## src/rtl/traffic_pkg.sv

```systemverilog
// traffic_pkg: shared encodings for the traffic light safety monitor.
//   - lamp encoding (one-hot red/yellow/green)
//   - monitor FSM state enum
//   - fault code constants, 0 = none, 1..9 in priority order (lowest wins)
//   - small helpers for lamp legality
package traffic_pkg;

  localparam logic [2:0] LIGHT_RED = 3'b100;
  localparam logic [2:0] LIGHT_YEL = 3'b010;
  localparam logic [2:0] LIGHT_GRN = 3'b001;

  typedef enum logic [1:0] {
    MON_INIT  = 2'd0,
    MON_RUN   = 2'd1,
    MON_FAULT = 2'd2
  } mon_state_t;

  localparam logic [3:0] FLT_NONE     = 4'd0;
  localparam logic [3:0] FLT_NS_ENC   = 4'd1;
  localparam logic [3:0] FLT_EW_ENC   = 4'd2;
  localparam logic [3:0] FLT_CONFLICT = 4'd3;
  localparam logic [3:0] FLT_PED      = 4'd4;
  localparam logic [3:0] FLT_NS_SEQ   = 4'd5;
  localparam logic [3:0] FLT_EW_SEQ   = 4'd6;
  localparam logic [3:0] FLT_NS_YEL   = 4'd7;
  localparam logic [3:0] FLT_EW_YEL   = 4'd8;
  localparam logic [3:0] FLT_GREEN_TO = 4'd9;

  function automatic logic is_onehot3(input logic [2:0] l);
    return (l == LIGHT_RED) || (l == LIGHT_YEL) || (l == LIGHT_GRN);
  endfunction

  // red -> green -> yellow -> red, holding the same lamp is always legal
  function automatic logic legal_step(input logic [2:0] prev, input logic [2:0] cur);
    return (cur == prev) ||
           ((prev == LIGHT_RED) && (cur == LIGHT_GRN)) ||
           ((prev == LIGHT_GRN) && (cur == LIGHT_YEL)) ||
           ((prev == LIGHT_YEL) && (cur == LIGHT_RED));
  endfunction

endpackage

```

## src/rtl/traffic_conflict_monitor_light_seq_checker.sv

```systemverilog
// light_seq_checker: per-direction lamp sequence checker.
//   Tracks the previous lamp state and the consecutive yellow/green run
//   lengths, and flags encoding, transition, short-yellow and green-timeout
//   problems for the current registered sample.
// Ports:
//   clk        system clock
//   clr        synchronous clear: previous lamp -> red, counters -> 0
//   en         a valid sample is present this cycle
//   light      registered lamp sample (one-hot r/y/g)
//   enc_err    sample is not one-hot
//   trans_err  prev -> light is not an allowed step
//   short_yel  yellow -> red after fewer than MIN_YELLOW yellow samples
//   green_to   this sample completes MAX_GREEN consecutive greens
module light_seq_checker
  import traffic_pkg::*;
#(
  parameter int MIN_YELLOW = 3,
  parameter int MAX_GREEN  = 64
) (
  input  logic       clk,
  input  logic       clr,
  input  logic       en,
  input  logic [2:0] light,
  output logic       enc_err,
  output logic       trans_err,
  output logic       short_yel,
  output logic       green_to
);

  localparam int CW = $clog2(MAX_GREEN + 1);
  localparam logic [CW-1:0] CNT_MAX = '1;
  localparam logic [CW-1:0] CNT_ONE = CW'(1);
  localparam logic [CW-1:0] MIN_Y   = CW'(MIN_YELLOW);
  localparam logic [CW:0]   MAX_G   = (CW+1)'(MAX_GREEN);

  logic [2:0]    prev;
  logic [CW-1:0] yel_cnt;   // yellow samples ending at prev
  logic [CW-1:0] grn_cnt;   // green samples ending at prev
  logic [CW:0]   grn_run;   // green run length including this sample

  always_comb begin
    grn_run   = (prev == LIGHT_GRN) ? ({1'b0, grn_cnt} + (CW+1)'(1)) : (CW+1)'(1);
    enc_err   = !is_onehot3(light);
    // only judge steps between two well-formed lamps; encoding has its own code
    trans_err = is_onehot3(light) && is_onehot3(prev) && !legal_step(prev, light);
    short_yel = (prev == LIGHT_YEL) && (light == LIGHT_RED) && (yel_cnt < MIN_Y);
    green_to  = (light == LIGHT_GRN) && (grn_run >= MAX_G);
  end

  always_ff @(posedge clk) begin
    if (clr) begin
      prev    <= LIGHT_RED;
      yel_cnt <= '0;
      grn_cnt <= '0;
    end else if (en) begin
      prev <= light;
      if (light == LIGHT_YEL)
        yel_cnt <= (prev != LIGHT_YEL) ? CNT_ONE :
                   (yel_cnt == CNT_MAX) ? yel_cnt : yel_cnt + CNT_ONE;
      else
        yel_cnt <= '0;
      if (light == LIGHT_GRN)
        grn_cnt <= (prev != LIGHT_GRN) ? CNT_ONE :
                   (grn_cnt == CNT_MAX) ? grn_cnt : grn_cnt + CNT_ONE;
      else
        grn_cnt <= '0;
    end
  end

endmodule

```

## src/rtl/traffic_conflict_monitor.sv

```systemverilog
// traffic_conflict_monitor: independent safety monitor on the lamp outputs
// of the traffic light controller. Samples both directions and the WALK
// signal every cycle, latches the first fault (lowest code on ties) and
// requests flashing red. Purely observational.
//
// Optional build macro TRAFFIC_MON_FAULT_COUNT_EN adds fault_count[7:0],
// a saturating count of sample cycles with any active violation (cleared
// only by reset).
//
// Ports:
//   clk         system clock
//   reset       synchronous, active-high reset
//   ns_light    NS lamps, one-hot {red,yellow,green}
//   ew_light    EW lamps, same encoding
//   ped_signal  pedestrian WALK
//   fault_clr   single-cycle request to clear a latched fault
//   fault       sticky fault flag
//   fault_code  first fault code, frozen while fault=1
//   flash_red   fail-safe flashing-red drive
//   mon_active  high while sequence checks are armed (MON_RUN)
//   fault_count (macro only) saturating violation-cycle count
//
// Latency: a sample applied before edge N is registered at N and judged at
// N+1, so faults show two cycles after the offending input. fault_clr is
// registered alongside the lamps so a clear is judged against the same
// sample it arrived with.
module traffic_conflict_monitor
  import traffic_pkg::*;
#(
  parameter int MIN_YELLOW = 3,
  parameter int MAX_GREEN  = 64,
  parameter int FLASH_HALF = 8
) (
  input  logic       clk,
  input  logic       reset,
  input  logic [2:0] ns_light,
  input  logic [2:0] ew_light,
  input  logic       ped_signal,
  input  logic       fault_clr,
  output logic       fault,
  output logic [3:0] fault_code,
  output logic       flash_red,
`ifdef TRAFFIC_MON_FAULT_COUNT_EN
  output logic [7:0] fault_count,
`endif
  output logic       mon_active
);

  localparam int NS = 0;
  localparam int EW = 1;
  localparam int FW = $clog2(FLASH_HALF + 1);
  localparam logic [FW-1:0] FLASH_LAST = FW'(FLASH_HALF - 1);

  // input sample stage
  logic [1:0][2:0] lamp_r;
  logic            ped_r;
  logic            clr_r;
  logic            samp_vld;   // low for the first cycle after reset

  always_ff @(posedge clk) begin
    if (reset) begin
      lamp_r   <= {LIGHT_RED, LIGHT_RED};
      ped_r    <= 1'b0;
      clr_r    <= 1'b0;
      samp_vld <= 1'b0;
    end else begin
      lamp_r   <= {ew_light, ns_light};
      ped_r    <= ped_signal;
      clr_r    <= fault_clr;
      samp_vld <= 1'b1;
    end
  end

  // per-direction sequence checkers
  logic [1:0] enc_err, trans_err, short_yel, green_to;
  logic       chk_clr;
  logic       clear_go;

  assign chk_clr = reset || clear_go;

  for (genvar d = 0; d < 2; d++) begin : g_dir
    light_seq_checker #(
      .MIN_YELLOW (MIN_YELLOW),
      .MAX_GREEN  (MAX_GREEN)
    ) u_chk (
      .clk       (clk),
      .clr       (chk_clr),
      .en        (samp_vld),
      .light     (lamp_r[d]),
      .enc_err   (enc_err[d]),
      .trans_err (trans_err[d]),
      .short_yel (short_yel[d]),
      .green_to  (green_to[d])
    );
  end

  // priority encoding
  mon_state_t state;
  logic [3:0] aa_code;    // always-armed checks
  logic [3:0] seq_code;   // sequence checks, armed only in RUN
  logic [3:0] cur_code;
  logic       viol;

  always_comb begin
    aa_code = FLT_NONE;
    if (enc_err[NS])
      aa_code = FLT_NS_ENC;
    else if (enc_err[EW])
      aa_code = FLT_EW_ENC;
    else if ((lamp_r[NS] != LIGHT_RED) && (lamp_r[EW] != LIGHT_RED))
      aa_code = FLT_CONFLICT;
    else if (ped_r && ((lamp_r[NS] != LIGHT_RED) || (lamp_r[EW] != LIGHT_RED)))
      aa_code = FLT_PED;

    seq_code = FLT_NONE;
    if (trans_err[NS])
      seq_code = FLT_NS_SEQ;
    else if (trans_err[EW])
      seq_code = FLT_EW_SEQ;
    else if (short_yel[NS])
      seq_code = FLT_NS_YEL;
    else if (short_yel[EW])
      seq_code = FLT_EW_YEL;
    else if (|green_to)
      seq_code = FLT_GREEN_TO;

    // in INIT and FAULT only the always-armed checks count as violations
    cur_code = (aa_code != FLT_NONE)  ? aa_code  :
               (state == MON_RUN)     ? seq_code : FLT_NONE;
    viol     = samp_vld && (cur_code != FLT_NONE);
    // a clear that coincides with a violating sample is refused
    clear_go = samp_vld && (state == MON_FAULT) && clr_r && !viol;
  end

  // monitor FSM with registered outputs
  logic [FW-1:0] flash_cnt;

  always_ff @(posedge clk) begin
    if (reset) begin
      state      <= MON_INIT;
      fault      <= 1'b0;
      fault_code <= FLT_NONE;
      flash_red  <= 1'b0;
      mon_active <= 1'b0;
      flash_cnt  <= '0;
    end else if (samp_vld) begin
      case (state)
        MON_INIT, MON_RUN: begin
          if (viol) begin
            state      <= MON_FAULT;
            fault      <= 1'b1;
            fault_code <= cur_code;
            flash_red  <= 1'b1;
            mon_active <= 1'b0;
            flash_cnt  <= '0;
          end else if ((state == MON_INIT) &&
                       (lamp_r[NS] == LIGHT_RED) && (lamp_r[EW] == LIGHT_RED)) begin
            state      <= MON_RUN;
            mon_active <= 1'b1;
          end
        end
        MON_FAULT: begin
          if (clear_go) begin
            state      <= MON_INIT;
            fault      <= 1'b0;
            fault_code <= FLT_NONE;
            flash_red  <= 1'b0;
            flash_cnt  <= '0;
          end else if (flash_cnt == FLASH_LAST) begin
            flash_red <= ~flash_red;
            flash_cnt <= '0;
          end else begin
            flash_cnt <= flash_cnt + FW'(1);
          end
        end
        default: state <= MON_INIT;
      endcase
    end
  end

`ifdef TRAFFIC_MON_FAULT_COUNT_EN
  logic [7:0] fcnt_q;

  always_ff @(posedge clk) begin
    if (reset)
      fcnt_q <= 8'd0;
    else if (viol && (fcnt_q != 8'hFF))
      fcnt_q <= fcnt_q + 8'd1;
  end

  assign fault_count = fcnt_q;
`endif

endmodule

```

## config.mk

```make
export PLATFORM = ihp-sg13g2
export DESIGN_NAME = traffic_conflict_monitor
export DESIGN_NICKNAME = d
export VERILOG_FILES = /design/src/rtl/traffic_pkg.sv /design/src/rtl/traffic_conflict_monitor_light_seq_checker.sv /design/src/rtl/traffic_conflict_monitor.sv
export SDC_FILE = /design/constraint.sdc
export NUM_CORES = 1
export LEC_CHECK = 0
export ABC_AREA = 1
export CAP_MARGIN = 20
export CORE_ASPECT_RATIO = 1.1
export CORE_MARGIN = 30
export CORE_UTILIZATION = 56
export DETAILED_ROUTE_END_ITERATION = 10
export DONT_BUFFER_PORTS = 1
export PLACE_DENSITY = 0.78
export SLEW_MARGIN = 20
export SYNTH_ARGS = -nofsm -noshare
export SYNTH_HDL_FRONTEND = slang
export SYNTH_SLANG_ARGS = --single-unit
export TNS_END_PERCENT = 30
```

## constraint.sdc

```tcl
create_clock -name clk -period 1.5 [get_ports clk]
set_input_delay 0 -clock clk [delete_from_list [all_inputs] [get_ports clk]]
set_output_delay 0 -clock clk [all_outputs]
set_load 0.02 [all_outputs]
```

## ihp-sg13g2_excerpts/config.mk

```make
# Some lines of ihp-sg13g2/config.mk
# A value set with ?= is a default, which the design's own settings replace.
export DONT_USE_CELLS += \
sg13g2_lgcp_1 \
sg13g2_sighold \
sg13g2_slgcp_1 \
sg13g2_dfrbp_2
export MIN_ROUTING_LAYER    ?= Metal2
export MAX_ROUTING_LAYER    ?= Metal5
```

## ihp-sg13g2_excerpts/tech.lef

```lef
# Some lines of ihp-sg13g2/lef/sg13g2_tech.lef
LAYER Metal1
  TYPE ROUTING ;
  DIRECTION HORIZONTAL ;
  PITCH 0.42 ;
  WIDTH 0.16 ;
END Metal1
LAYER Metal2
  TYPE ROUTING ;
  DIRECTION VERTICAL ;
  PITCH 0.48 ;
  WIDTH 0.20 ;
END Metal2
LAYER Metal3
  TYPE ROUTING ;
  DIRECTION HORIZONTAL ;
  PITCH 0.42 ;
  WIDTH 0.20 ;
END Metal3
LAYER Metal4
  TYPE ROUTING ;
  DIRECTION VERTICAL ;
  PITCH 0.48 ;
  WIDTH 0.20 ;
END Metal4
LAYER Metal5
  TYPE ROUTING ;
  DIRECTION HORIZONTAL ;
  PITCH 0.42 ;
  WIDTH 0.20 ;
END Metal5
# Some lines of ihp-sg13g2/lef/sg13g2_stdcell.lef
SITE CoreSite
  CLASS CORE ;
  SIZE 0.48 BY 3.78 ;
END CoreSite
```

## ihp-sg13g2_excerpts/setRC.tcl

```tcl
# Some lines of ihp-sg13g2/setRC.tcl
# Resistance in kohm and capacitance in pF, per um of wire. Final timing uses extracted values instead.
set_layer_rc -layer Metal2 -resistance 2.53519E-03 -capacitance 1.69121E-04
set_layer_rc -layer Metal3 -resistance 1.54329E-03 -capacitance 1.82832E-04
set_layer_rc -layer Metal4 -resistance 6.31424E-04 -capacitance 1.66454E-04
set_layer_rc -layer Metal5 -resistance 6.84051E-04 -capacitance 8.57431E-05
set_wire_rc -signal -resistance 2.07259E-03 -capacitance 1.73072E-04
set_wire_rc -clock -resistance 2.48603E-03 -capacitance 1.44812E-04
```

## ihp-sg13g2_excerpts/cells.lib

```liberty
/* Parts of the Liberty data used for synthesis and timing (excerpt, values as in the source). It
   holds, for a selection of cell families, the type with the most total area after synthesis of the
   first run. It also covers part of the worst setup path after layout of the first run. Some of
   that path's arcs have their delay table, with only the index points near the path's slews and
   loads. Further tables are examples, with their first few index points only. Everything else is
   left out. */
/* ihp-sg13g2/lib/sg13g2_stdcell_typ_1p20V_25C.lib */
library (sg13g2_stdcell_typ_1p20V_25C) {
  delay_model : table_lookup;
  capacitive_load_unit (1,pf);
  leakage_power_unit : "1pW";
  time_unit : "1ns";
  voltage_unit : "1V";
  nom_temperature : 25;
  nom_voltage : 1.2;
  operating_conditions (sg13g2_stdcell_typ_1p20V_25C) {
    process : 1;
    temperature : 25;
    voltage : 1.2;
  }
  lu_table_template (TIMING_DELAY_7x7ds1) {
    variable_1 : input_net_transition;
    variable_2 : total_output_net_capacitance;
  }
  power_lut_template (passive_POWER_7x1ds1) {
    variable_1 : input_transition_time;
  }
  cell (sg13g2_a21oi_1) {
    area : 9.072;
    cell_leakage_power : 114.477;
    pin (Y) {
      direction : "output";
      function : "!((A1*A2)+B1)";
      timing () {
        related_pin : "A1";
        timing_sense : negative_unate;
        timing_type : combinational;
        cell_fall (TIMING_DELAY_7x7ds1) {
          index_1 ("0.0966, 0.174");
          index_2 ("0.001, 0.0234");
          values ( \
            "0.0686326, 0.176287", \
            "0.0868663, 0.213236" \
          );
        }
      }
    }
    pin (A1) {
      direction : "input";
      capacitance : 0.00301392;
    }
    pin (A2) {
      direction : "input";
      capacitance : 0.00304949;
    }
    pin (B1) {
      direction : "input";
      capacitance : 0.00287829;
    }
  }
  cell (sg13g2_and2_1) {
    area : 9.072;
    pin (X) {
      direction : "output";
      function : "(A*B)";
      timing () {
        related_pin : "B";
        timing_sense : positive_unate;
        timing_type : combinational;
        cell_rise (TIMING_DELAY_7x7ds1) {
          index_1 ("0.0186, 0.0966, 0.174");
          index_2 ("0.001, 0.0234");
          values ( \
            "0.0708644, 0.139707", \
            "0.101782, 0.171414", \
            "0.12286, 0.19369" \
          );
        }
      }
    }
    pin (A) {
      direction : "input";
      capacitance : 0.00254256;
    }
    pin (B) {
      direction : "input";
      capacitance : 0.00253612;
    }
  }
  cell (sg13g2_buf_2) {
    area : 9.072;
    pin (X) {
      direction : "output";
      function : "A";
      timing () {
        related_pin : "A";
        timing_sense : positive_unate;
        timing_type : combinational;
        cell_fall (TIMING_DELAY_7x7ds1) {
          index_1 ("0.0186, 0.0966, 0.174");
          index_2 ("0.001, 0.0468, 0.078");
          values ( \
            "0.0610477, 0.122568, 0.157706", \
            "0.0973287, 0.160149, 0.195372", \
            "0.121182, 0.185907, 0.221283" \
          );
        }
      }
    }
    pin (A) {
      direction : "input";
      capacitance : 0.00261926;
    }
  }
  cell (sg13g2_dfrbpq_1) {
    area : 48.9888;
    cell_leakage_power : 510.516;
    pin (Q) {
      direction : "output";
      function : "IQ";
    }
    pin (CLK) {
      direction : "input";
      capacitance : 0.00276968;
      internal_power () {
        rise_power (passive_POWER_7x1ds1) {
          index_1 ("0.0186, 0.0966");
          values ( \
            "0.0110468, 0.0106605" \
          );
        }
      }
    }
    pin (D) {
      direction : "input";
      capacitance : 0.00141962;
    }
    pin (RESET_B) {
      direction : "input";
      capacitance : 0.00508666;
    }
    ff (IQ,IQN) {
      clear : "RESET_B'";
      clocked_on : "CLK";
      next_state : "D";
    }
  }
  cell (sg13g2_dfrbpq_2) {
    area : 50.8032;
    pin (Q) {
      direction : "output";
      function : "IQ";
      timing () {
        related_pin : "CLK";
        timing_sense : non_unate;
        timing_type : rising_edge;
        cell_fall (TIMING_DELAY_7x7ds1) {
          index_1 ("0.0186, 0.0966");
          index_2 ("0.001, 0.0468");
          values ( \
            "0.166796, 0.229169", \
            "0.204373, 0.266674" \
          );
        }
      }
    }
    pin (CLK) {
      direction : "input";
      capacitance : 0.00277906;
    }
    pin (D) {
      direction : "input";
      capacitance : 0.00142328;
    }
    pin (RESET_B) {
      direction : "input";
      capacitance : 0.00513072;
    }
    ff (IQ,IQN) {
      clear : "RESET_B'";
      clocked_on : "CLK";
      next_state : "D";
    }
  }
  cell (sg13g2_inv_4) {
    area : 10.8864;
    pin (Y) {
      direction : "output";
      function : "!(A)";
      timing () {
        related_pin : "A";
        timing_sense : negative_unate;
        timing_type : combinational;
        cell_rise (TIMING_DELAY_7x7ds1) {
          index_1 ("0.0186, 0.0966, 0.174");
          index_2 ("0.001, 0.0936");
          values ( \
            "0.01671, 0.0844096", \
            "0.031066, 0.126824", \
            "0.0379709, 0.16034" \
          );
        }
      }
    }
    pin (A) {
      direction : "input";
      capacitance : 0.0112211;
    }
  }
  cell (sg13g2_nand2_1) {
    area : 7.2576;
    cell_leakage_power : 81.2456;
    pin (Y) {
      direction : "output";
      function : "!(A*B)";
    }
    pin (A) {
      direction : "input";
      capacitance : 0.00288593;
    }
    pin (B) {
      direction : "input";
      capacitance : 0.00297812;
    }
  }
  cell (sg13g2_nand3b_1) {
    area : 12.7008;
    pin (Y) {
      direction : "output";
      function : "!(!A_N*B*C)";
      timing () {
        related_pin : "A_N";
        timing_sense : positive_unate;
        timing_type : combinational;
        cell_rise (TIMING_DELAY_7x7ds1) {
          index_1 ("0.0186, 0.0966, 0.174");
          index_2 ("0.001, 0.0234");
          values ( \
            "0.0549079, 0.1195", \
            "0.088347, 0.153572", \
            "0.109583, 0.17525" \
          );
        }
      }
    }
    pin (A_N) {
      direction : "input";
      capacitance : 0.00222256;
    }
    pin (B) {
      direction : "input";
      capacitance : 0.00297309;
    }
    pin (C) {
      direction : "input";
      capacitance : 0.00298984;
    }
  }
  cell (sg13g2_nor2_1) {
    area : 7.2576;
    cell_leakage_power : 82.9235;
    pin (Y) {
      direction : "output";
      function : "!(A+B)";
      timing () {
        related_pin : "A";
        timing_sense : negative_unate;
        timing_type : combinational;
        cell_rise (TIMING_DELAY_7x7ds1) {
          index_1 ("0.0186, 0.0966, 0.174");
          index_2 ("0.001, 0.0234");
          values ( \
            "0.0419479, 0.172917", \
            "0.0656106, 0.20404", \
            "0.078468, 0.231196" \
          );
        }
      }
    }
    pin (A) {
      direction : "input";
      capacitance : 0.00304068;
    }
    pin (B) {
      direction : "input";
      capacitance : 0.00291906;
    }
  }
}
```

After elaboration in Yosys (flattened, before gate mapping)
Index checks and enable logic that the tools add are counted.

storage, ports and cells
  bits in registers = 56
  logic and storage cells = 166

cells by class
  add/sub/neg operators = 7
  magnitude comparators = 4
  equal/unequal tests = 35
  muxes and demuxes = 45
  bitwise logic cells = 1
  reduce and logical (&&, ||, !) cells = 57

operators with widths
  operator               count
  $mux W7                12
  $mux W4                12
  $add A7 B1 Y7 const B  4
  $eq A7 B7 Y1 const B   4
  $logic_and A1 B1 Y1    22
  $ne A3 B3 Y1 const B   7
  $add A7 B1 Y8 const B  2
  $ge A8 B7 Y1 const B   2
  $logic_or A1 B1 Y1     16
  $mux W8                2
  $pmux W4 S2            2
  $lt A7 B2 Y1 const B   2
  $eq A3 B1 Y1 const B   4
  $eq A3 B2 Y1 const B   4
  $eq A3 B3 Y1 const B   4
  $mux W3                4
  $ne A3 B2 Y1 const B   3
  $reduce_and A3 Y1      3
  $reduce_and A2 Y1      4
  $reduce_and A4 Y1      2
  $reduce_bool A4 Y1     2
  $mux W1                7
  $eq A3 B3 Y1           2
  $mux W2                3
  13 further kinds       20

Longest topological paths before layout
Gate-level depths: netlist of the first run.

  word-level depth = 18
  gate-level depth with buffers = 17
  depth with buffers taken out = 17

Cells and area by module
A second synthesis of the first run with hierarchy kept.

unflattened totals
  cells, all modules = 460
  area, all modules = 6252.2 µm²

by module, submodules not included
  module                              times used  cells an instance  area each (µm²)  seq. area each (µm²)
  traffic_conflict_monitor            1           142                2122.8           1077.8
  light_seq_checker (g_dir[0].u_chk)  1           158                2064.7           832.8
  light_seq_checker (g_dir[1].u_chk)  1           160                2064.7           832.8

Worst setup path before layout of the first run
Ideal clock, no wire load.

  path kind = reg2reg
  from = register lamp_r[2] in the netlist's numbering
  to = register g_dir[1].u_chk.yel_cnt[3]
  data arrival time = 1.435 ns
  data required time = 1.375 ns
  setup slack = -0.060 ns
  cell stages (with the launch flop) = 16
  period minus slack after synthesis = 1.560 ns
  cell sequence = dfrbpq_1 -> inv_2 -> nor3_1 -> inv_1 -> nand3_1 -> nand2_1 -> nor3_2 -> nor2b_2 -> a21oi_1 -> nand2_1 -> nor2_2 -> nand3_1 -> and2_2 -> buf_8 -> o21ai_1 -> nor3_1

between the ends
  word-level cells in the longest chain between the ends = 15
  elaborated cells between the ends (all ways) = 39
  classes of those cells = 5 x eq/ne; 11 x mux; 23 x reduce/logical

ends and longest elaborated chain
  item                                                    line                                                                                    source
  start: declaration                                      traffic_conflict_monitor.sv:55                                                          logic [1:0][2:0] lamp_r;
  start signal: assignment                                traffic_conflict_monitor.sv:62                                                          lamp_r <= {LIGHT_RED, LIGHT_RED};
  start signal: assignment                                traffic_conflict_monitor.sv:67                                                          lamp_r <= {ew_light, ns_light};
  $eq A3 B1 Y1                                            traffic_pkg.sv:30, traffic_pkg.sv:36, traffic_conflict_monitor_light_seq_checker.sv:47
  $logic_and A1 B1 Y1, on equally long branches           traffic_conflict_monitor_light_seq_checker.sv:47, traffic_pkg.sv:36
  $reduce_or A2 Y1 or $logic_or A1 B1 Y1 (tied branches)  traffic_conflict_monitor.sv:124, traffic_pkg.sv:35
  $mux W4 or $logic_or A1 B1 Y1 (tied branches)           traffic_conflict_monitor.sv:124, traffic_pkg.sv:36
  $mux W4 or $logic_or A1 B1 Y1 (tied branches)           traffic_conflict_monitor.sv:122, traffic_pkg.sv:37
  $mux W4 or $logic_not A1 Y1 (tied branches)             traffic_conflict_monitor.sv:120, traffic_conflict_monitor_light_seq_checker.sv:45
  $mux W4 or $logic_and A1 B1 Y1 (tied branches)          traffic_conflict_monitor.sv:118, traffic_conflict_monitor_light_seq_checker.sv:45
  $mux W4                                                 traffic_conflict_monitor.sv:116                                                         if (trans_err[NS])
  $mux W4                                                 traffic_conflict_monitor.sv:129                                                         (state == MON_RUN) ? seq_code : FLT_NONE;
  $mux W4 (*)                                             traffic_conflict_monitor.sv:128                                                         cur_code = (aa_code != FLT_NONE) ? aa_code :
  $reduce_bool A4 Y1 (*)                                  traffic_conflict_monitor.sv:130                                                         viol = samp_vld && (cur_code != FLT_NONE);
  $logic_and A1 B1 Y1 (*)                                 traffic_conflict_monitor.sv:130
  $logic_not A1 Y1 (*)                                    traffic_conflict_monitor.sv:132                                                         clear_go = samp_vld && (state == MON_FAULT) && clr_r && !viol;
  $logic_and A1 B1 Y1 (*)                                 traffic_conflict_monitor.sv:132
  $logic_or A1 B1 Y1 (*)                                  traffic_conflict_monitor.sv:79                                                          assign chk_clr = reset || clear_go;
  end signal: assignment                                  traffic_conflict_monitor_light_seq_checker.sv:58                                        yel_cnt <= (prev != LIGHT_YEL) ? CNT_ONE :
  end: declaration                                        traffic_conflict_monitor_light_seq_checker.sv:37                                        logic [CW-1:0] yel_cnt;

Mark *: on every way between the ends. The rest lies on a longest branch, timed or not.
A chain may end at the register's enable or synchronous reset.

Worst setup path after layout of the first run
  from = register lamp_r[4] in the netlist's numbering
  to = register state[0]

between the ends
  word-level cells in the longest chain between the ends = 17
  elaborated cells between the ends (all ways) = 44
  classes of those cells = 7 x eq/ne; 13 x mux; 24 x reduce/logical

ends and longest elaborated chain
  item                                                              line                             source
  parallel branches: the longest is 17 deep, another holds $mux W4  -
  end signal: assignment                                            traffic_conflict_monitor.sv:140  state <= MON_INIT;
  end signal: assignment                                            traffic_conflict_monitor.sv:150  state <= MON_FAULT;
  end signal: assignment                                            traffic_conflict_monitor.sv:158  state <= MON_RUN;
  end: declaration                                                  traffic_conflict_monitor.sv:98   mon_state_t state;

Parallel ways; which one is timed is not known.

Cells and area after synthesis of the first run, for the excerpt's cell types
instances and area
  library cell      count  area of all instances (µm²)
  dfrbpq_1          56     2743.4
  nor2_1            61     442.7
  nand2_1           56     406.4
  a21oi_1           36     326.6
  nand3b_1          3      38.1
  and2_1            1      9.1
  other types (22)  190    1679.9
  total             403    5646.2

Slew, load and delay along the final worst setup path of the first run
With extracted wires. A load is pins plus wire; the timer also models wire resistance, so a delay can differ from the table's value at that load.

start of the path
  path kind = reg2reg
  clock arrival at the launching flip-flop = 0.2388 ns

arcs
  library cell  timing arc  edges         input wire delay (ns)  input transition (ns)  fanout  load (pF)  cell delay (ns)
  dfrbpq_2      CLK -> Q    rise -> fall  0.0000                 0.0538                 2       0.0250     0.2160
  inv_4         A -> Y      fall -> rise  0.0005                 0.0508                 3       0.0132     0.0331
  nand3_1       A -> Y      rise -> fall  0.0001                 0.0260                 2       0.0109     0.1071
  buf_2         A -> X      fall -> fall  0.0002                 0.1112                 3       0.0178     0.1249
  nand3_1       B -> Y      fall -> rise  0.0002                 0.0414                 3       0.0163     0.0840
  and2_1        B -> X      rise -> rise  0.0001                 0.1023                 1       0.0034     0.1108
  nand3_1       A -> Y      rise -> fall  0.0000                 0.0292                 2       0.0154     0.1359
  nand2_2       A -> Y      fall -> rise  0.0003                 0.1498                 3       0.0121     0.0710
  nand3b_1      A_N -> Y    rise -> rise  0.0001                 0.0557                 2       0.0085     0.0924
  nand2_1       B -> Y      rise -> fall  0.0000                 0.0676                 1       0.0074     0.0794
  nor2_2        B -> Y      fall -> rise  0.0001                 0.0648                 2       0.0138     0.0865
  nand3_1       A -> Y      rise -> fall  0.0002                 0.0781                 3       0.0135     0.1440
  buf_1         A -> X      fall -> fall  0.0001                 0.1355                 3       0.0124     0.1246
  a21oi_1       A1 -> Y     fall -> rise  0.0000                 0.0493                 1       0.0083     0.1008
  a21oi_1       A1 -> Y     rise -> fall  0.0001                 0.0977                 1       0.0035     0.0808
  nor2_1        A -> Y      fall -> rise  0.0000                 0.0535                 1       0.0044     0.0732

end of the path
  data arrival time = 1.9054 ns
  data required time = 1.6130 ns
  setup slack = -0.2924 ns

==> metrics.log, run 1 <==
[metrics] initial standard-cell utilization of the core: 58.2%
[metrics] most numerous cell on the critical path: nand3_1
[metrics] path class of the lowest-slack min-delay path: in2reg
[metrics] Leakage Power: 183 nW
[metrics] maximum number of pins on one net before global-route repair: 12
[metrics] fin util: 76.5%
[metrics] via count of the first global-routing pass: 3013
[metrics] clock period minus final worst setup slack: 1790 ps
[metrics] Root Driver: buf_4
[metrics] later-pin clock latency in the skew report: 240 ps
[metrics] final routed wirelength across all metal layers: 10.7 mm
[metrics] Post-Place Cell Area: 0.00678 mm²
[metrics] WL/cell: 17.7 µm
[metrics] violated checks: setup timing
[metrics] clock transition at the registers of the reported paths: 50 ps
[metrics] Synth Warn #: 1
[metrics] top library cells by usage in the layout, fill and taps aside: 122 x buf_1, 56 x nor2_1, 56 x tiehi, 51 x nand2_1, 51 x dfrbpq_1
[metrics] worst rel slew slack: 90.8%
[metrics] cell count after synthesis: 403
[metrics] number of max-fanout violations in the final report: 0
[metrics] share of layout cells above drive strength 1: 11.8%
[metrics] flop and latch count out of synthesis: 56
[metrics] vias per std cell: 5.12
[metrics] worst setup slack after layout: -292 ps
[metrics] post-route fraction of the period consumed by the critical path: 119%
[metrics] fill cell count: 429
[metrics] slowest stage delay, CP: 220 ps
[metrics] arrival time of the worst setup path: 1910 ps
[metrics] required time at the endpoint of the critical path: 1610 ps
[metrics] final count of pins violating max slew: 0
[metrics] biggest fanout along the worst timing path: 3
[metrics] number of setup violations in the final report: 47
[metrics] Setup Total Neg Slack: -11830 ps
[metrics] setup repair after global routing missed its margin: true
[metrics] largest area contributor in the synthesized netlist: dfrbpq_1
[metrics] Core Footprint: 0.00970 mm²
[metrics] gr usage total: 5.69%
[metrics] Clock Sink Count: 56
[metrics] max-cap violations: 0
[metrics] Max Root-Sink Buffers: 2
[metrics] launching element type of the critical path: flop
[metrics] CTS buffer count: 9
[metrics] Worst Clk Skew: 7.23 ps
[metrics] maximum clock frequency: 558 MHz
[metrics] Final Hold Violating Endpoints: 0
[metrics] Critical Path Slowest Stage Cell: dfrbpq_2
[metrics] Initial DRT Pass Iterations: 4
[metrics] run status: finished with violations
[metrics] final global-route overflow total: 0
[metrics] most common cell after layout, fill and taps aside: buf_1
[metrics] area occupied by multi-input gates: 0.00261 mm²
[metrics] cell area after technology mapping: 0.00565 mm²
[metrics] Die Area: 0.0257 mm²
[metrics] initial detailed-routing violation count: 191
[metrics] critical path start-end classification: reg2reg
[metrics] summed area of non-filler cells in the final layout: 0.00742 mm²
[metrics] pre-CTS WS: -237 ps
[metrics] CTS tree: done
[metrics] number of diodes added for antenna fixing: 0
[metrics] VDD IR-drop max: 5000 µV
[metrics] number of library cell types mapped by synthesis: 28
[metrics] well-tap cell count: 0
[metrics] largest cells by area after synthesis: dfrbpq_1 49%, nor2_1 7.8%, nand2_1 7.2%
[metrics] Port Buf Inserts: 0
[metrics] drt drc: 0
[metrics] number of rows created at floorplan: 27
[metrics] FF+latch area: 0.00275 mm²
[metrics] Seq/Total Area, Yosys: 48.6%
[metrics] depth of the CTS H-tree: 3
[metrics] Net count, final: 609
[metrics] Die Span Y: 165 µm
[metrics] final HPWL from detailed placement: 8.02 mm
[metrics] vias: 3093
[metrics] number of antenna violations at the first check in global routing: 0
[metrics] GP Congestion: 0.494
[metrics] post-route ant nets: 0
[metrics] die width: 156 µm
[metrics] mean post-synth cell area: 14.0 µm²
[metrics] worst-path cell chain: inv_4, nand3_1, buf_2, nand3_1, and2_1, nand3_1, nand2_2, nand3b_1, nand2_1, nor2_2, nand3_1, buf_1, a21oi_1, a21oi_1, nor2_1
[metrics] area overhead of the layout relative to synthesis: 31.5%
[metrics] num ports: 17
[metrics] post-synth top area share: 48.6%
[metrics] slew of the pin with the lowest slew margin: 232 ps
[metrics] P per Cell Area: 408 mW/mm²
[metrics] element type at the critical path end: flop
[metrics] first-pass GRT wire length: 17.0 mm
[metrics] Final Power: 3.03 mW
-- area by class of cell --
cell class,instances,share of cell area [%]
Sequential cell,56,37.1
Timing Repair Buffer,137,15.6
Inverter,55,4.30
Multi-Input combinational cell,284,35.1
Clock buffer,16,2.44
Tie cell,56,5.47
-- critical path, delay by kind of cell (launching register included) --
family / cells / cell delay (ps)
AO/OA/AOI/OAI: 2 / 180
flip-flops: 1 / 220
AND/OR/NAND/NOR: 10 / 980
buffers and inverters: 3 / 270
-- worst paths after layout --
check                                  from                         to  slack (ps)  depth (start not counted)
setup / recovery       lamp_r[4]$_SDFF_PP0_      state[0]$_SDFFE_PP0P_        -290                         15
setup reg to reg       lamp_r[4]$_SDFF_PP0_      state[0]$_SDFFE_PP0P_        -290                         15
hold / removal                    fault_clr           clr_r$_SDFF_PP0_         220                          2
hold reg to reg   flash_cnt[3]$_SDFFE_PP0P_  flash_cnt[3]$_SDFFE_PP0P_         280                          1
-- through the flow --
stage                     cells  hold WS [ps]
after global routing        604           187
after detailed placement    557          59.4
after floorplan             458          90.1
after global placement      557          57.7
final                       604           217
after CTS                   597           201
-- registers in the layout (all words and copies together) (netlist names) --
register             flops
lamp_r                   6
mon_active               1
flash_cnt                4
samp_vld                 1
g_dir.u_chk.grn_cnt     14
flash_red                1
state                    2
fault                    1
g_dir.u_chk.prev         6
ped_r                    1
clr_r                    1
fault_code               4
g_dir.u_chk.yel_cnt     14
-- logic make-up (layout without fill, tap and decap cells) --
family | Yosys count | after routing | share of synthesized area, %
xor+xnor | 4 | 4 | 1.03
simple gates | 218 | 218 | 33.0
buf+inv | 62 | 208 | 7.01
flops | 56 | 56 | 48.6
other cells | 1 | 56 | 0.129
compound gates | 62 | 62 | 10.2
-- per-layer routing --
layer   wire [µm]  track usage [%]
Metal3       4070             8.13
Metal5          0                0
Metal2       6300             15.4
Metal4        303            0.126
-- what timing repair did --
item	in CTS	in global routing
setup buffers	15	8
setup endpoints to repair	47	47
resized for setup	15	14
hold endpoints to repair	14	0
hold buffers	9	0
pin swaps	2	13
cloned	0	0
-- Yosys cell counts, drive strengths merged --
library cell,count
a21oi,37
a22oi,6
and2,2
and3,3
buf,7
dfrbpq,56
inv,55
nand2,63
nand2b,8
nand3,28
nand3b,3
nand4,3
nor2,62
nor2b,16
nor3,26
nor4,4
o21ai,19
tiehi,1
xnor2,2
xor2,2
-- power breakdown --
group	total (mW)	internal, mW	switching (mW)
clock	0.589	0.274	0.316
sequential	2.10	2.07	0.0373
combinational	0.339	0.144	0.194
total	3.03	2.48	0.547
Power figures use the tool's default switching activity.
==> inputs of run 2 (changes only) <==
CAP_MARGIN = 40   (was 20)
SETUP_SLACK_MARGIN = 0.3   (was not set)
==> run 2 against run 1 <==
The run still ends with setup timing unresolved. First-iteration DRC count rose by 35%. Setup slack better by 22 ps. Sequential cell count unchanged. Final cell count up 0.99%. Critical path depth shrank 1. Utilization is 0.64 points higher.
==> metrics.log, run 2 (same netlist as run 1, synthesis figures left out) <==
[metrics] final HPWL from detailed placement: 8.00 mm (was 8.02 mm)
[metrics] relative contribution of sequential cells to total power: 68.9% (was 69.4%)
[metrics] number of cells on the worst reg-to-reg path: 14 (was 15)
[metrics] critical path start-end classification: reg2reg (unchanged)
[metrics] number of rows created at floorplan: 27 (unchanged)
[metrics] post-placement cell count: 551 (was 557)
[metrics] VDD IR-drop max: 4190 µV (was 5000 µV)
[metrics] max-cap violations: 0 (unchanged)
[metrics] fin util: 77.2% (was 76.5%)
[metrics] Clock Sink Count: 56 (unchanged)
[metrics] cell count of the worst hold path: 4 (was 2)
[metrics] registers with the most flip-flops: g_dir.u_chk.grn_cnt x14, g_dir.u_chk.yel_cnt x14 (unchanged)
[metrics] buffering stage count on the worst path with inverters included: 2 (was 3)
[metrics] Core Footprint: 0.00970 mm² (unchanged)
[metrics] well-tap cell count: 0 (unchanged)
[metrics] fraction of power consumed by combinational cells: 11.4% (was 11.2%)
[metrics] setup repair after global routing missed its margin: true (unchanged)
[metrics] maximum number of pins on one net before global-route repair: 9 (was 12)
[metrics] post-route ant nets: 0 (unchanged)
[metrics] Int Pwr: 2.49 mW (was 2.48 mW)
[metrics] slew of the pin with the lowest slew margin: 230 ps (was 232 ps)
[metrics] WL/cell: 18.6 µm (was 17.7 µm)
[metrics] number of diodes added for antenna fixing: 0 (unchanged)
[metrics] maximum clock frequency: 565 MHz (was 558 MHz)
[metrics] final routed wirelength across all metal layers: 11.3 mm (was 10.7 mm)
[metrics] CTS buffer count: 9 (unchanged)
[metrics] vias: 3266 (was 3093)
[metrics] later-pin clock latency in the skew report: 240 ps (about the same)
[metrics] clock transition at the registers of the reported paths: 50 ps (about the same)
[metrics] number of antenna violations at the first check in global routing: 0 (unchanged)
[metrics] Worst Clk Skew: 2.98 ps (was 7.23 ps)
[metrics] drt drc: 0 (unchanged)
[metrics] most common cell after layout, fill and taps aside: buf_1 (unchanged)
[metrics] GP Congestion: 0.496 (was 0.494)
[metrics] post-route fraction of the period consumed by the critical path: 118% (was 119%)
[metrics] final count of pins violating max slew: 0 (unchanged)
[metrics] share of layout cells above drive strength 1: 13.0% (was 11.8%)
[metrics] Root Driver: buf_4 (unchanged)
[metrics] Max Root-Sink Buffers: 2 (unchanged)
[metrics] path class of the lowest-slack min-delay path: in2reg (unchanged)
[metrics] vias per std cell: 5.35 (was 5.12)
[metrics] worst rel slew slack: 90.8% (about the same)
[metrics] Final Hold Violating Endpoints: 0 (unchanged)
[metrics] die width: 156 µm (unchanged)
[metrics] Final Non-Filler Cells: 610 (was 604)
[metrics] Net count, final: 615 (was 609)
[metrics] Setup Total Neg Slack: -9650 ps (was -11830 ps)
[metrics] num ports: 17 (unchanged)
[metrics] depth of the CTS H-tree: 3 (unchanged)
[metrics] launching element type of the critical path: flop (unchanged)
[metrics] Critical Path Slowest Stage Cell: dfrbpq_2 (unchanged)
[metrics] initial standard-cell utilization of the core: 58.2% (unchanged)
[metrics] Die Span Y: 165 µm (unchanged)
[metrics] Initial DRT Pass Iterations: 4 (unchanged)
[metrics] number of logic stages on the critical path including buffering: 14 (was 15)
[metrics] CTS tree: done (unchanged)
[metrics] slowest stage delay, CP: 200 ps (was 220 ps)
[metrics] run status: finished with violations (unchanged)
[metrics] final global-route overflow total: 0 (unchanged)
[metrics] top library cells by usage in the layout, fill and taps aside: 122 x buf_1, 57 x nor2_1, 56 x tiehi, 51 x nand2_1, 48 x dfrbpq_1 (was 122 x buf_1, 56 x nor2_1, 56 x tiehi, 51 x nand2_1, 51 x dfrbpq_1)
[metrics] worst-path cell chain: buf_2, nand3_1, nand3_1, nand2_2, nor3_2, nor2b_2, nand3b_1, nand2_2, nor2_2, nand3_1, and2_2, o21ai_1, buf_2, nor3_2 (was inv_4, nand3_1, buf_2, nand3_1, and2_1, nand3_1, nand2_2, nand3b_1, nand2_1, nor2_2, nand3_1, buf_1, a21oi_1, a21oi_1, nor2_1)
[metrics] Port Buf Inserts: 0 (unchanged)
[metrics] worst setup slack after layout: -270 ps (was -292 ps)
[metrics] Worst path top cell family by delay: simple AND/OR/NAND/NOR gates (unchanged)
[metrics] net switching power figure: 564 µW (was 547 µW)
[metrics] gr usage total: 6.09% (was 5.69%)
[metrics] Clk network pwr share: 19.6% (was 19.4%)
[metrics] Leakage Power: 183 nW (about the same)
[metrics] via count of the first global-routing pass: 3016 (was 3013)
[metrics] Die Area: 0.0257 mm² (unchanged)
[metrics] clock period minus final worst setup slack: 1770 ps (was 1790 ps)
[metrics] area overhead of the layout relative to synthesis: 32.6% (was 31.5%)
[metrics] number of setup violations in the final report: 47 (unchanged)
[metrics] biggest fanout along the worst timing path: 6 (was 3)
[metrics] number of max-fanout violations in the final report: 0 (unchanged)
[metrics] Final Power: 3.06 mW (was 3.03 mW)
[metrics] initial detailed-routing violation count: 257 (was 191)
[metrics] arrival time of the worst setup path: 1880 ps (was 1910 ps)
[metrics] first-pass GRT wire length: 18.0 mm (was 17.0 mm)
[metrics] violated checks: setup timing (unchanged)
[metrics] element type at the critical path end: flop (unchanged)
[metrics] P per Cell Area: 408 mW/mm² (about the same)
[metrics] required time at the endpoint of the critical path: 1610 ps (about the same)
[metrics] switching part of the total power: 18.5% (was 18.1%)
[metrics] most numerous cell on the critical path: nand3_1 (unchanged)
[metrics] Post-Route Hold Slack: 83.7 ps (was 217 ps)
[run 2: cell count changes in the layout (fill, tap and decap cells not counted), sizes merged]
cell / change
buf: +4
dlygate4sd3: +2
[run 2: area by class of cell]
| type | count | area (µm²) |
|---|---|---|
| multi-input combinational | 284 | 2610 |
| timing repair buffer | 143 | 1220 |
| inverter | 55 | 316 |
| clock buffer | 16 | 181 |
| fill | 405 | 2210 |
| tie | 56 | 406 |
| sequential | 56 | 2760 |
[run 2: through the flow]
step,worst slack (ps),instance area [µm²]
after CTS,-192,7350
after detailed placement,-240,6740
after global routing,-400,7490
after global placement,-173,6740
after floorplan,-25.1,6050
final,-270,7490
[run 2: layer usage]
metal | vias up | track usage [%] | wire length [µm]
Metal1 | 1709 | - | -
Metal2 | 1422 | 16.8 | 6250
Metal3 | 135 | 8.52 | 4380
Metal4 | 0 | 0.0179 | 695
Metal5 | - | 0 | 0
[run 2: path summary, 6_finish.rpt]
check                                                 to                      start  slack, ps
setup / recovery  g_dir[1].u_chk.yel_cnt[4]$_SDFFE_PP0P_       lamp_r[4]$_SDFF_PP0_       -270
hold / removal    g_dir[0].u_chk.grn_cnt[0]$_SDFFE_PP0P_                      reset         80
hold reg to reg                flash_cnt[3]$_SDFFE_PP0P_  flash_cnt[3]$_SDFFE_PP0P_        280
setup reg to reg  g_dir[1].u_chk.yel_cnt[4]$_SDFFE_PP0P_       lamp_r[4]$_SDFF_PP0_       -270
[run 2: worst reg2reg max path, stage delays in order (launching register included)]
cell	delay, ps
dfrbpq_2	200
buf_2	80
nand3_1	140
nand3_1	130
nand2_2	70
nor3_2	120
nor2b_2	150
nand3b_1	140
nand2_2	50
nor2_2	40
nand3_1	60
and2_2	150
o21ai_1	110
buf_2	120
nor3_2	70
[run 2: timing repair]
item | in CTS | in global routing
hold endpoints to repair | 19 | 0
hold buffers | 11 | 0
pin swaps | 19 | 22
setup endpoints to repair | 47 | 47
gates resized for setup | 16 | 19
setup buffers | 25 | 7
[run 2: power by group through the flow]
stage | sequential, mW | clock (mW) | combinational (mW)
6_report | 2.11 | 0.600 | 0.350
5_1_grt | 2.11 | 0.674 | 0.385
4_1_cts | 2.10 | 0.624 | 0.317
3_5_place_dp | 2.13 | 0 | 0.272
3_3_place_gp | 2.13 | 0 | 0.264
2_1_floorplan | 2.13 | 0 | 0.185
